## src/rtl/qsize_buffer_reader.sv

```systemverilog
// qsize_buffer_reader
//   Streams a burst of words out of the QSIZE buffer RAM. A burst is a run of
//   `count` consecutive addresses starting at `base_addr`, wrapping from
//   DEPTH-1 back to 0. Reads are issued to a RAM with a fixed READ_LATENCY.
//   Returned words land in a small skid FIFO, which feeds a valid/ready output
//   stream. Issue is credit-limited so that every outstanding read has a free
//   FIFO slot waiting for it. Downstream backpressure therefore throttles RAM
//   reads and never loses data.
//
// Ports
//   clk, rst      clock, asynchronous active-high reset
//   start         one-cycle burst request (ignored while busy)
//   base_addr     first buffer address of the burst
//   count         burst length in words, 0..DEPTH
//   abort         cancel the burst, flush everything, no done pulse
//   mem_raddr     registered RAM read address
//   mem_rdata     RAM read data, READ_LATENCY cycles after mem_raddr
//   out_valid     out_data holds a word
//   out_ready     downstream accepts the word
//   out_data      streamed word (0 when out_valid is low)
//   out_last      out_data is the final word of the burst
//   busy          burst in progress
//   done          one-cycle pulse after the final word is accepted
module qsize_buffer_reader #(
  parameter int DEPTH        = 512,
  parameter int READ_LATENCY = 2,
  parameter int WIDTH        = 16,
  parameter int FIFO_DEPTH   = READ_LATENCY + 2,
  localparam int AW = $clog2(DEPTH),
  localparam int CW = AW + 1
) (
  input  logic             clk,
  input  logic             rst,
  input  logic             start,
  input  logic [AW-1:0]    base_addr,
  input  logic [CW-1:0]    count,
  input  logic             abort,
  output logic [AW-1:0]    mem_raddr,
  input  logic [WIDTH-1:0] mem_rdata,
  output logic             out_valid,
  input  logic             out_ready,
  output logic [WIDTH-1:0] out_data,
  output logic             out_last,
  output logic             busy,
  output logic             done
);

  localparam int PW = (FIFO_DEPTH > 1) ? $clog2(FIFO_DEPTH) : 1;
  localparam int OW = $clog2(FIFO_DEPTH + 1);
  localparam int SW = OW + 1;

  typedef enum logic [1:0] {
    IDLE  = 2'd0,
    ISSUE = 2'd1,
    DRAIN = 2'd2
  } state_t;

  // (base + ofs) mod DEPTH. The offset never exceeds DEPTH-1, so a single
  // conditional subtraction covers non-power-of-two depths too.
  function automatic logic [AW-1:0] wrap_addr(input logic [AW-1:0] base,
                                              input logic [CW-1:0] ofs);
    logic [CW:0] sum;
    sum = {2'b00, base} + {1'b0, ofs};
    if (sum >= (CW+1)'(DEPTH)) sum = sum - (CW+1)'(DEPTH);
    return sum[AW-1:0];
  endfunction

  function automatic logic [PW-1:0] next_ptr(input logic [PW-1:0] p);
    return (p == PW'(FIFO_DEPTH - 1)) ? '0 : p + PW'(1);
  endfunction

  state_t                  state;
  logic [AW-1:0]           base_q;
  logic [CW-1:0]           cnt_q;
  logic [CW-1:0]           issued_q;
  logic [CW-1:0]           popped_q;
  logic                    vld_p0;
  logic [READ_LATENCY-1:0] vld_p1;
  logic [OW-1:0]           inflight_q;
  logic [OW-1:0]           occ_q;
  logic [PW-1:0]           wr_ptr;
  logic [PW-1:0]           rd_ptr;
  logic [WIDTH-1:0]        fifo_mem [FIFO_DEPTH];

  logic                    push;
  logic                    pop;
  logic                    start_go;
  logic                    issue;
  logic                    any_issue;
  logic [SW-1:0]           credit;

  assign push      = vld_p1[READ_LATENCY-1];
  assign out_valid = (occ_q != '0);
  assign pop       = out_valid && out_ready;
  assign out_data  = out_valid ? fifo_mem[rd_ptr] : '0;
  assign out_last  = out_valid && (popped_q == cnt_q - CW'(1));
  assign busy      = (state != IDLE);

  // The first read goes out on the same edge that accepts start. This keeps
  // first-word latency at READ_LATENCY+1 cycles.
  assign start_go  = (state == IDLE) && start && !abort && (count != '0);

  // Words in flight plus words held in the FIFO must never exceed FIFO_DEPTH.
  // A word leaving the FIFO this cycle frees its slot at the same edge, so it
  // is credited back immediately. This keeps one issue per cycle when
  // out_ready stays high.
  assign credit    = SW'(inflight_q) + SW'(occ_q) - SW'(pop);
  assign issue     = (state == ISSUE) && !abort && (credit < SW'(FIFO_DEPTH));
  assign any_issue = start_go || issue;

  always_ff @(posedge clk or posedge rst) begin
    if (rst) begin
      state      <= IDLE;
      base_q     <= '0;
      cnt_q      <= '0;
      issued_q   <= '0;
      popped_q   <= '0;
      mem_raddr  <= '0;
      vld_p0     <= 1'b0;
      vld_p1     <= '0;
      inflight_q <= '0;
      occ_q      <= '0;
      wr_ptr     <= '0;
      rd_ptr     <= '0;
      done       <= 1'b0;
    end else if (abort) begin
      // Clearing the valid tags discards any read still in the RAM pipeline.
      state      <= IDLE;
      issued_q   <= '0;
      popped_q   <= '0;
      vld_p0     <= 1'b0;
      vld_p1     <= '0;
      inflight_q <= '0;
      occ_q      <= '0;
      wr_ptr     <= '0;
      rd_ptr     <= '0;
      done       <= 1'b0;
    end else begin
      done <= 1'b0;

      // p0 -> p1: the tag follows the registered address through the RAM latency.
      vld_p0     <= any_issue;
      vld_p1     <= (vld_p1 << 1) | READ_LATENCY'(vld_p0);
      inflight_q <= inflight_q + OW'(any_issue) - OW'(push);

      // p1 exit -> FIFO: the tag leaving the shift register meets its rdata.
      occ_q <= occ_q + OW'(push) - OW'(pop);
      if (push) wr_ptr <= next_ptr(wr_ptr);
      if (pop)  rd_ptr <= next_ptr(rd_ptr);

      case (state)
        IDLE: begin
          if (start) begin
            if (count == '0) begin
              done <= 1'b1;
            end else begin
              base_q    <= base_addr;
              cnt_q     <= count;
              issued_q  <= CW'(1);
              popped_q  <= '0;
              mem_raddr <= base_addr;
              state     <= (count == CW'(1)) ? DRAIN : ISSUE;
            end
          end
        end
        ISSUE: begin
          if (issue) begin
            mem_raddr <= wrap_addr(base_q, issued_q);
            issued_q  <= issued_q + CW'(1);
            if (issued_q + CW'(1) == cnt_q) state <= DRAIN;
          end
        end
        DRAIN: begin
        end
        default: state <= IDLE;
      endcase

      // The final word can only leave after the last issue, i.e. in DRAIN.
      if (pop) begin
        popped_q <= popped_q + CW'(1);
        if (out_last) begin
          state <= IDLE;
          done  <= 1'b1;
        end
      end
    end
  end

  // FIFO storage is data only; validity is tracked by occ_q.
  always_ff @(posedge clk) begin
    if (push && !abort) fifo_mem[wr_ptr] <= mem_rdata;
  end

endmodule

```

## config.mk

```make
export PLATFORM = asap7
export DESIGN_NAME = qsize_buffer_reader
export DESIGN_NICKNAME = d
export VERILOG_FILES = /design/src/rtl/qsize_buffer_reader.sv
export SDC_FILE = /design/constraint.sdc
export NUM_CORES = 1
export LEC_CHECK = 0
export ABC_CLOCK_PERIOD_IN_PS = 540
export BUFFER_PORTS_ARGS = -buffer_cell BUFx2_ASAP7_75t_R
export CAP_MARGIN = 20
export CORE_UTILIZATION = 45
export CORNER = TC
export CTS_CLUSTER_DIAMETER = 50
export DETAILED_ROUTE_END_ITERATION = 8
export GPL_TIMING_DRIVEN = 1
export PLACE_DENSITY = 0.69
export SETUP_SLACK_MARGIN = 2.0
export SLEW_MARGIN = 5
export SYNTH_ARGS = -nofsm -noshare
export SYNTH_HDL_FRONTEND = slang
export SYNTH_SLANG_ARGS = --single-unit
```

## constraint.sdc

```tcl
# times in ps, capacitances in fF
create_clock -name clk -period 540 [get_ports clk]
set_clock_uncertainty 15 [all_clocks]
set_input_delay 54 -clock clk [delete_from_list [all_inputs] [get_ports clk]]
set_output_delay 54 -clock clk [all_outputs]
set_load 1 [all_outputs]
```

==> flow_metrics.tcl, run 1 <==
set metrics [dict create \
    finish.instance_area_um2 125 \
    synthAdderAreaFrac_pct 1.79 \
    worstPathRequired_ps 589 \
    use_m2_pct 19.9 \
    yosys.area.top_type "DFFASRHQNx1" \
    clk_pin_slew_ps 16 \
    cts-resized-gates 0 \
    hold_path.class "input pin to flip-flop" \
    postSynth.asyncResetShare_pct 50.0 \
    core-area_um2 231 \
    ys_seq_elements 128 \
    viasPerCell 6.72 \
    ys_warn_count 1 \
    synth_cell_types 41 \
    grt_use_m4_pct 2.44 \
    grt_use_total_pct 8.03 \
    synth_xor_area_share_pct 5.18 \
    htree_levels 4 \
    max_slew.worst_pin.slew_ps 177 \
    clock_latency_ps 84 \
    die_h_um 17.3 \
    syn-mean-instance-area_um2 0.132 \
    slew_viol_final 0 \
    wl_per_cell_um 1.75 \
    holdPathStages 3 \
    grt_pass1_wl_um 3220 \
    min_period_ps 480 \
    vias 7458 \
    gp_congestion 0.536 \
    r2r-end "mem_raddr[7]" \
    synth.top_cell.area_share_pct 22.9 \
    drc 0 \
    wl_um 1950 \
    swShare_pct 32.9 \
    slew-limit-headroom_pct 44.6 \
    p_clk_share_pct 29.1 \
    setup_tns_ps 0 \
    grt_max_degree 45 \
    clkSinkCount 128 \
    power_density_nw_per_um2 8370 \
    synth-simple-area-share_pct 21.1 \
    switching_power_mw 0.344 \
    synth_area_leaders "DFFASRHQNx1, DFFHQNx1, AO21x1" \
    max-cap-violations 0 \
    min_from "abort" \
    dr.pass1.iters 4 \
    fin_crit_sh_pct 88.8 \
    area_growth_syn_to_layout_pct 18.2 \
    reg2reg_depth 17 \
    end_kind "flip-flop" \
    clock_path_buffers 2 \
    diodes 0 \
    crit_path_max_fanout 3 \
    status "finished, final reports clean" \
    fp.dieW_um 17.3 \
    grt_pass1_vias 6874 \
    cts_tree "done" \
    rsz0062_at_grt "no" \
    crit_path_max_incr_delay_ps 69 \
    r2r_slack_ps 60 \
    arrival_ps 528 \
    fin_nets 1033 \
    m3_usage_pct 15.4 \
    io_pins 69 \
    synth_comb_area_leader "compound AO/OA/AOI/OAI gates" \
    ir_drop_v 0.00328 \
    numCtsBuffers 17 \
    pwr-share-seq_pct 35.1 \
    dieArea_um2 300 \
    seq_area_frac_synth_pct 40.6 \
    drtIter0Drc 199 \
    r2r_start "base_q[0]" \
    portBuffers 68 \
    setup_viol 0 \
    synth_flop_cell "DFFHQNx1" \
    rows 56 \
    crit_path_start_kind "flip-flop" \
    synth-compound-area-share_pct 23.1 \
    grt_busiest_layer "M2" \
    postRouteAntennaNets 0 \
    syn_area_um2 106 \
    p_leak_nw 96.5 \
    layout-drive-gt1-share_pct 36.9 \
    p_int_mw 0.702 \
    grt-ovfl-total 0 \
    min_to "vld_p1[0]" \
    path_cells "NOR2x1 -> FAx1 -> INVx1 -> FAx1 -> INVx1 -> FAx1 -> INVx1 -> FAx1 -> INVx1 -> FAx1 -> INVx1 -> FAx1 -> XOR2x2 -> XNOR2x2 -> AND2x2 -> AO21x1 -> AO21x1" \
    cp_common_cell "FAx1" \
    fmax_mhz 2080 \
    power_frac_comb_pct 35.9 \
    floorplan.initialDensity_pct 45.8 \
    hold_viol 0 \
    slowest_stage "DFFASRHQNx1" \
    placed_cell_area_um2 113 \
    synth_cells 799 \
    critical_path_class "flip-flop to flip-flop" \
    dp_hpwl_um 1300 \
    root_buffer "BUFx4" \
]
==> worst max-delay path, delay by kind of cell, from the launching register on <==
family | cells | cell delay, ps
xor+xnor | 2 | 61
simple gates | 2 | 42
fa+ha+maj | 6 | 148
compound gates | 2 | 34
buf+inv | 5 | 90
flops | 1 | 69
==> registers in the layout, summed over array words and instances (netlist names), 3 cells and up <==
| name | flops |
|---|---|
| base_q | 9 |
| inflight_q | 3 |
| mem_raddr | 9 |
| fifo_mem | 64 |
| popped_q | 10 |
| issued_q | 10 |
| cnt_q | 10 |
| occ_q | 3 |
==> layer usage <==
| layer | part of all wire, % | wire [µm] |
|---|---|---|
| M7 | 0 | 0 |
| M6 | 0 | 0 |
| M5 | 2.1 | 40 |
| M3 | 47 | 917 |
| M4 | 8.4 | 163 |
| M2 | 42 | 824 |
==> power by group through the flow <==
stage,combinational [mW],sequential (mW),clock [mW]
2_1_floorplan,0.322,0.358,0
3_3_place_gp,0.366,0.373,0
3_5_place_dp,0.368,0.373,0
4_1_cts,0.378,0.367,0.307
5_1_grt,0.396,0.370,0.317
6_report,0.375,0.367,0.304
==> how the worst max path moves through the flow <==
stage	from	slack (ps)	cells past startpoint	to
2_1_floorplan	issued_q[0]	65	18	mem_raddr[7]
3_3_place_gp	base_q[0]	64	17	mem_raddr[7]
3_5_place_dp	base_q[0]	62	17	mem_raddr[7]
4_1_cts	base_q[0]	59	17	mem_raddr[7]
5_1_grt	base_q[0]	39	17	mem_raddr[7]
6_report	base_q[0]	60	17	mem_raddr[7]
==> per-stage QoR <==
| stage | total power, mW | setup WS, ps | hold WS [ps] | instances | util (%) |
|---|---|---|---|---|---|
| floorplan | 0.681 | 64.6 | 38.1 | 862 | - |
| global placement | 0.739 | 63.5 | 38.3 | 1002 | 49.0 |
| detailed placement | 0.741 | 62.3 | 38.9 | 1002 | 49.0 |
| CTS | 1.05 | 58.7 | 2.32 | 1109 | 54.1 |
| global route | 1.08 | 38.9 | 6.00 | 1110 | 54.1 |
| finish | 1.05 | 60.2 | 7.00 | 1110 | 54.1 |
==> logic make-up after synthesis <==
kind of cell,after synthesis
simple gates,242
fa+ha+maj,10
compound gates,237
buf+inv,147
other cells,1
flops,128
xor+xnor,34
==> synth_stat cells (all sizes together), types with 18 or more instances <==
cell type,instances
AND2,18
AND3,27
AO21,98
BUF,54
DFFASRHQN,64
DFFHQN,64
INV,93
NAND2,69
NOR2,76
OA21,69
OA211,41
OAI21,18
XNOR2,22
==> cell usage in the layout, fill, tap and decap left out, types with 3 or more instances in the layout <==
cell / synthesis / layout
FAx1: 8 / 8
AO21x1: 98 / 98
NAND2x1: 69 / 69
OR2x2: 6 / 6
DFFHQNx1: 64 / 64
OR3x1: 11 / 11
INVx1: 92 / 91
BUFx2: 39 / 144
OR4x1: 9 / 9
TIEHIx1: 1 / 64
XOR2x2: 12 / 12
XNOR2x2: 20 / 20
OAI21x1: 18 / 18
AND2x2: 18 / 18
BUFx3: 5 / 14
NOR2x1: 76 / 76
DFFASRHQNx1: 64 / 64
CKINVDCx5p33: 0 / 4
OR5x1: 4 / 4
NAND3x1: 4 / 4
BUFx10: 0 / 17
AND4x1: 11 / 11
OA21x2: 69 / 69
INVx3: 0 / 3
AND3x1: 26 / 26
OA211x2: 41 / 41
==> final cells by class <==
class	count	area (µm²)
fillers	1212	106
multi-input cells	523	54.0
flip-flops and latches	128	42.9
repair buffers	158	11.7
clock buffers	21	4.24
inverters	93	4.10
well taps	112	3.27
tie cells	64	2.80
clock inverters	11	1.94
==> timing repair <==
item	4_1_cts	5_1_grt
endpoints found under the hold margin	133	1
hold buffers	75	1
setup buffers	0	0
(Power assumes the default switching activity.)
==> run 2: changes to the inputs <==
ABC_CLOCK_PERIOD_IN_PS = 490   (was 540)
CTS_CLUSTER_SIZE = 8   (was not set)
clock period = 490 ps   (was 540 ps; I/O delays follow)
==> run 2 against run 1 <==
  * Critical path depth is the same
  * Power up 11%
  * Sequential power rose by 9.5%
  * Utilization is 0.20 points higher
  * Die area is the same
  * Non-clock buffer count rose by 1
  * First-iteration DRC count shrank 13%
  * Maximum frequency up 1.8%
  * Worst setup slack worse by 41 ps
  * Critical endpoint is now mem_raddr[8]
  * Sequential share of layout area is 0.12 points lower
==> flow_metrics.tcl, run 2 (synthesis results as in run 1) <==
set metrics [dict create \
    wl_um 1940 \
    top_register "fifo_mem" \
    holdWs_ps 5.38 \
    instances_no_fill 1111 \
    end_kind "flip-flop" \
    critical_path_class "flip-flop to flip-flop" \
    gp_congestion 0.534 \
    worstPathRequired_ps 551 \
    min_period_ps 471 \
    root_buffer "BUFx4" \
    r2r_slack_ps 19 \
    grt_pass1_vias 6765 \
    slew-limit-headroom_pct 21.7 \
    drc 0 \
    floorplan.initialDensity_pct 45.8 \
    clkSinkCount 128 \
    io_pins 69 \
    area_growth_syn_to_layout_pct 18.6 \
    power_density_nw_per_um2 9260 \
    arrival_ps 532 \
    layout-drive-gt1-share_pct 36.9 \
    portBuffers 68 \
    fin_crit_sh_pct 96.1 \
    htree_levels 4 \
    cts-resized-gates 0 \
    max-cap-violations 0 \
    vias 7400 \
    dp_hpwl_um 1280 \
    crit_path_max_fanout 2 \
    clock_latency_ps 85 \
    cts_tree "done" \
    fmax_mhz 2120 \
    die_h_um 17.3 \
    setup_tns_ps 0 \
    fp.dieW_um 17.3 \
    numCtsBuffers 17 \
    dr.pass1.iters 4 \
    timing.critical_path.to "mem_raddr[8]" \
    wl_per_cell_um 1.75 \
    dp.cells 1005 \
    final_cell_mix "BUFx2, AO21x1, INVx1" \
    clk_pin_slew_ps 16 \
    grt_use_total_pct 8.11 \
    fin_nets 1034 \
    status "finished, final reports clean" \
    postRouteAntennaNets 0 \
    final_common_cell "BUFx2" \
    rows 56 \
    p_leak_nw 97.3 \
    slew_viol_final 0 \
    core-area_um2 231 \
    viasPerCell 6.66 \
    largest_reg_flops 64 \
    grt_max_degree 54 \
    crit_path_start_kind "flip-flop" \
    max_slew.worst_pin.slew_ps 251 \
    hold_path.class "input pin to flip-flop" \
    setup_viol 0 \
    diodes 0 \
    grt_pass1_wl_um 3200 \
    rsz0062_at_grt "no" \
    drtIter0Drc 174 \
    reg2reg_depth 17 \
    grt-ovfl-total 0 \
    hold_viol 0 \
    ir_drop_v 0.00342 \
    r2r-end "mem_raddr[8]" \
    dieArea_um2 300 \
    clock_path_buffers 2 \
    cp-startpoint "issued_q[1]" \
    r2r_start "issued_q[1]" \
    total_power_mw 1.16 \
]
## run 2: power breakdown
group | switching (mW) | internal (mW)
Sequential | 0.0533 | 0.348
Clock | 0.152 | 0.192
Combinational | 0.182 | 0.234
Total | 0.387 | 0.775
## run 2: cell type report
type | count | area, µm²
fillers | 1229 | 106
multi-input cells | 523 | 54.0
well taps | 112 | 3.27
flip-flops and latches | 128 | 42.9
clock inverters | 12 | 2.38
clock buffers | 20 | 4.13
tie cells | 64 | 2.80
repair buffers | 159 | 11.9
inverters | 93 | 4.10
## run 2: worst max-delay path: stages, from the launching register on
cell	delay [ps]
DFFASRHQNx1	59
INVx1	20
FAx1	27
INVx1	18
FAx1	23
INVx1	17
FAx1	22
INVx1	17
FAx1	22
INVx1	19
FAx1	30
BUFx3	26
MAJx2	23
MAJx2	24
XNOR2x2	34
AND2x2	18
AO221x1	30
OA21x2	18
## run 2: what timing repair did
item	4_1_cts	5_1_grt
hold buffers	73	0
setup endpoints to repair	0	1
setup buffers	0	1
endpoints found under the hold margin	98	0
## run 2: worst min path at each step
stage                      to  slack [ps]    startpoint  cells past startpoint
global route        base_q[6]           1  base_addr[6]                      4
finish               state[0]           5         start                      4
floorplan           vld_p1[0]          38        vld_p0                      1
detailed placement  vld_p1[0]          39        vld_p0                      1
CTS                  state[0]           3         start                      4
global placement    vld_p1[0]          39        vld_p0                      1
## run 2: layer usage
metal  up-vias  wire length (µm)  global-route usage, %
M7           -                 0                      0
M6           0                 0                      0
M5           0                45                   2.00
M4          43               142                   2.27
M3         307               913                   15.6
M2        4099               842                   20.0
M1        2951                 -                      -
## run 2: per-stage QoR
step / worst slack, ps / util (%) / instance area, µm²
2_1_floorplan: 14.6 / - / 109
3_3_place_gp: 27.0 / 49.2 / 114
3_5_place_dp: 22.7 / 49.2 / 114
4_1_cts: 17.6 / 54.3 / 125
5_1_grt: 3.00 / 54.3 / 125
6_report: 19.0 / 54.3 / 125
==> run 3: changes to the inputs <==
BUFFER_PORTS_ARGS = not set   (was -buffer_cell BUFx2_ASAP7_75t_R)
CORE_MARGIN = 1.2   (was not set)
DONT_BUFFER_PORTS = 1   (was not set)
PLACE_DENSITY = 0.66   (was 0.69)
==> run 3 against run 2 <==
  * The flow now finishes with violations (negative hold slack)
  * Critical path type unchanged
  * Worst hold slack worse by 19 ps
  * Die area is 4.7% higher
  * Power is 1.4% lower
  * Final cell count is 0.90% lower
  * Register-to-register slack better by 4 ps
  * Worst setup slack better by 3.5 ps
  * First-iteration DRC count is 42% lower
  * Clock-buffer cell count is 2 lower
  * Largest cell class unchanged
  * Wire length is 2.7% higher
  * Via count is 0.55% higher
==> flow_metrics.tcl, run 3 (synthesis results as in run 1) <==
set metrics [dict create \
    slowest_stage "DFFASRHQNx1" \
    ir_drop_v 0.00333 \
    die_h_um 17.7 \
    dr.pass1.iters 4 \
    topRoutingLayerUsed "M5" \
    numCtsBuffers 17 \
    io_pins 69 \
    grt_use_total_pct 7.80 \
    m4WireLength_um 160 \
    grt-ovfl-total 0 \
    core-area_um2 231 \
    rows 56 \
    switching_power_mw 0.392 \
    clock_latency_ps 86 \
    fp.dieW_um 17.7 \
    max-cap-violations 0 \
    gp_congestion 0.538 \
    max_slew.worst_pin.slew_ps 245 \
    clock_path_buffers 2 \
    hold_path.class "input pin to asynchronous set/reset pin" \
    clk_pin_slew_ps 16 \
    diodes 0 \
    dp_hpwl_um 1290 \
    slew_viol_final 0 \
    path_cells "NOR2x1 -> FAx1 -> INVx1 -> FAx1 -> INVx1 -> FAx1 -> INVx1 -> FAx1 -> INVx1 -> FAx1 -> INVx1 -> FAx1 -> XOR2x2 -> XNOR2x2 -> AND2x2 -> AO21x1 -> AO21x1" \
    multi_input_area_um2 54.0 \
    drtIter0Drc 101 \
    total_power_mw 1.15 \
    swShare_pct 34.3 \
    fin_nets 1024 \
    arrival_ps 519 \
    hold_viol 12 \
    wl_um 2000 \
    portBuffers 0 \
    end_kind "flip-flop" \
    layout-drive-gt1-share_pct 36.3 \
    critical_path_class "flip-flop to flip-flop" \
    fmax_mhz 2140 \
    rsz0062_at_grt "yes" \
    area_growth_syn_to_layout_pct 18.4 \
    crit_path_max_fanout 2 \
    wl_m3_um 941 \
    crit_path_max_incr_delay_ps 63 \
    final_common_cell "BUFx2" \
    dieArea_um2 314 \
    cts_setup_buffers 0 \
    clkSinkCount 128 \
    fin_crit_sh_pct 95.4 \
    postRouteAntennaNets 0 \
    largest_reg_flops 64 \
    status "finished, violations left" \
    power_frac_comb_pct 34.8 \
    fillers 1162 \
    htree_levels 4 \
    vias 7441 \
    r2r_slack_ps 22 \
    cp_common_cell "FAx1" \
    p_clk_share_pct 30.0 \
    setup_tns_ps 0 \
    viasPerCell 6.76 \
    grt_max_degree 65 \
    min_period_ps 468 \
    crit_path_start_kind "flip-flop" \
    grt_pass1_wl_um 3270 \
    crit_buf_inv 5 \
    root_buffer "BUFx4" \
    wl_m2_um 842 \
    pwr-share-seq_pct 35.1 \
    slew-limit-headroom_pct 23.3 \
    drc 0 \
    floorplan.initialDensity_pct 45.8 \
    wl_per_cell_um 1.81 \
    top_register "fifo_mem" \
    p_int_mw 0.753 \
    power_density_nw_per_um2 9140 \
    crit_family "adder cells" \
    p_leak_nw 96.3 \
    setup_viol 0 \
    cts_tree "done" \
    worstPathRequired_ps 541 \
    final_cell_mix "BUFx2, AO21x1, INVx1" \
    violations "negative hold slack" \
    regArea_um2 42.9 \
    grt_pass1_vias 6846 \
    holdWs_ps -13.4 \
]
-- run 3: changes by cell type in the layout (fill, tap and decap cells not counted), sizes merged --
cell     change
BUF         -12
INV          -1
CKINVDC      +3
-- run 3: worst register-to-register path: stages, from the launching register on --
cell and delay, ps:
DFFASRHQNx1 63, NOR2x1 20, FAx1 23, INVx1 17
FAx1 23, INVx1 17, FAx1 22, INVx1 17
FAx1 23, INVx1 18, FAx1 31, INVx1 20
FAx1 26, XOR2x2 33, XNOR2x2 29, AND2x2 19
AO21x1 15, AO21x1 18
-- run 3: layer usage --
metal | track usage, % | up-vias
M4 | 2.55 | 48
M3 | 15.0 | 346
M7 | 0 | -
M1 | - | 2929
M2 | 18.7 | 4118
M6 | 0 | 0
M5 | 1.96 | 0
-- run 3: repair_timing --
item                                   in CTS  in global routing
gates resized for setup                     0                  0
hold buffers                              130                  3
setup endpoints to repair                   0                  1
endpoints found under the hold margin     154                  3
-- run 3: worst paths after layout --
check,start,endpoint,cells after the start
max in group asynchronous,rst,base_q[6],3
min in group clk,out_ready,state[0],3
worst max-delay path,base_q[0],mem_raddr[7],17
worst min register to register,vld_p1[0],vld_p1[1],1
worst max register to register,base_q[0],mem_raddr[7],17
worst min-delay path,rst,done,2
-- run 3: through the flow --
stage	instances	utilization [%]	setup WS [ps]	cell area [µm²]
3_3_place_gp	936	47.0	24.9	109
6_report	1101	54.2	22.5	125
5_1_grt	1101	54.2	1.18	125
3_5_place_dp	936	47.0	22.0	109
2_1_floorplan	862	-	14.6	109
4_1_cts	1098	54.1	18.3	125
-- run 3: final cells by class --
class / count / area share (%)
tap: 112 / 2.61
tie: 64 / 2.23
clock inverter: 14 / 2.60
clock buffer: 18 / 3.04
multi-input combinational: 523 / 43.1
inverter: 93 / 3.27
sequential: 128 / 34.3
timing repair buffer: 149 / 8.86
-- run 3: power groups by stage --
stage	sequential (mW)	clock (mW)	combinational, mW
after floorplan	0.395	0	0.355
after global placement	0.410	0	0.359
after detailed placement	0.410	0	0.360
after CTS	0.402	0.347	0.399
after global routing	0.406	0.357	0.421
final	0.402	0.344	0.399
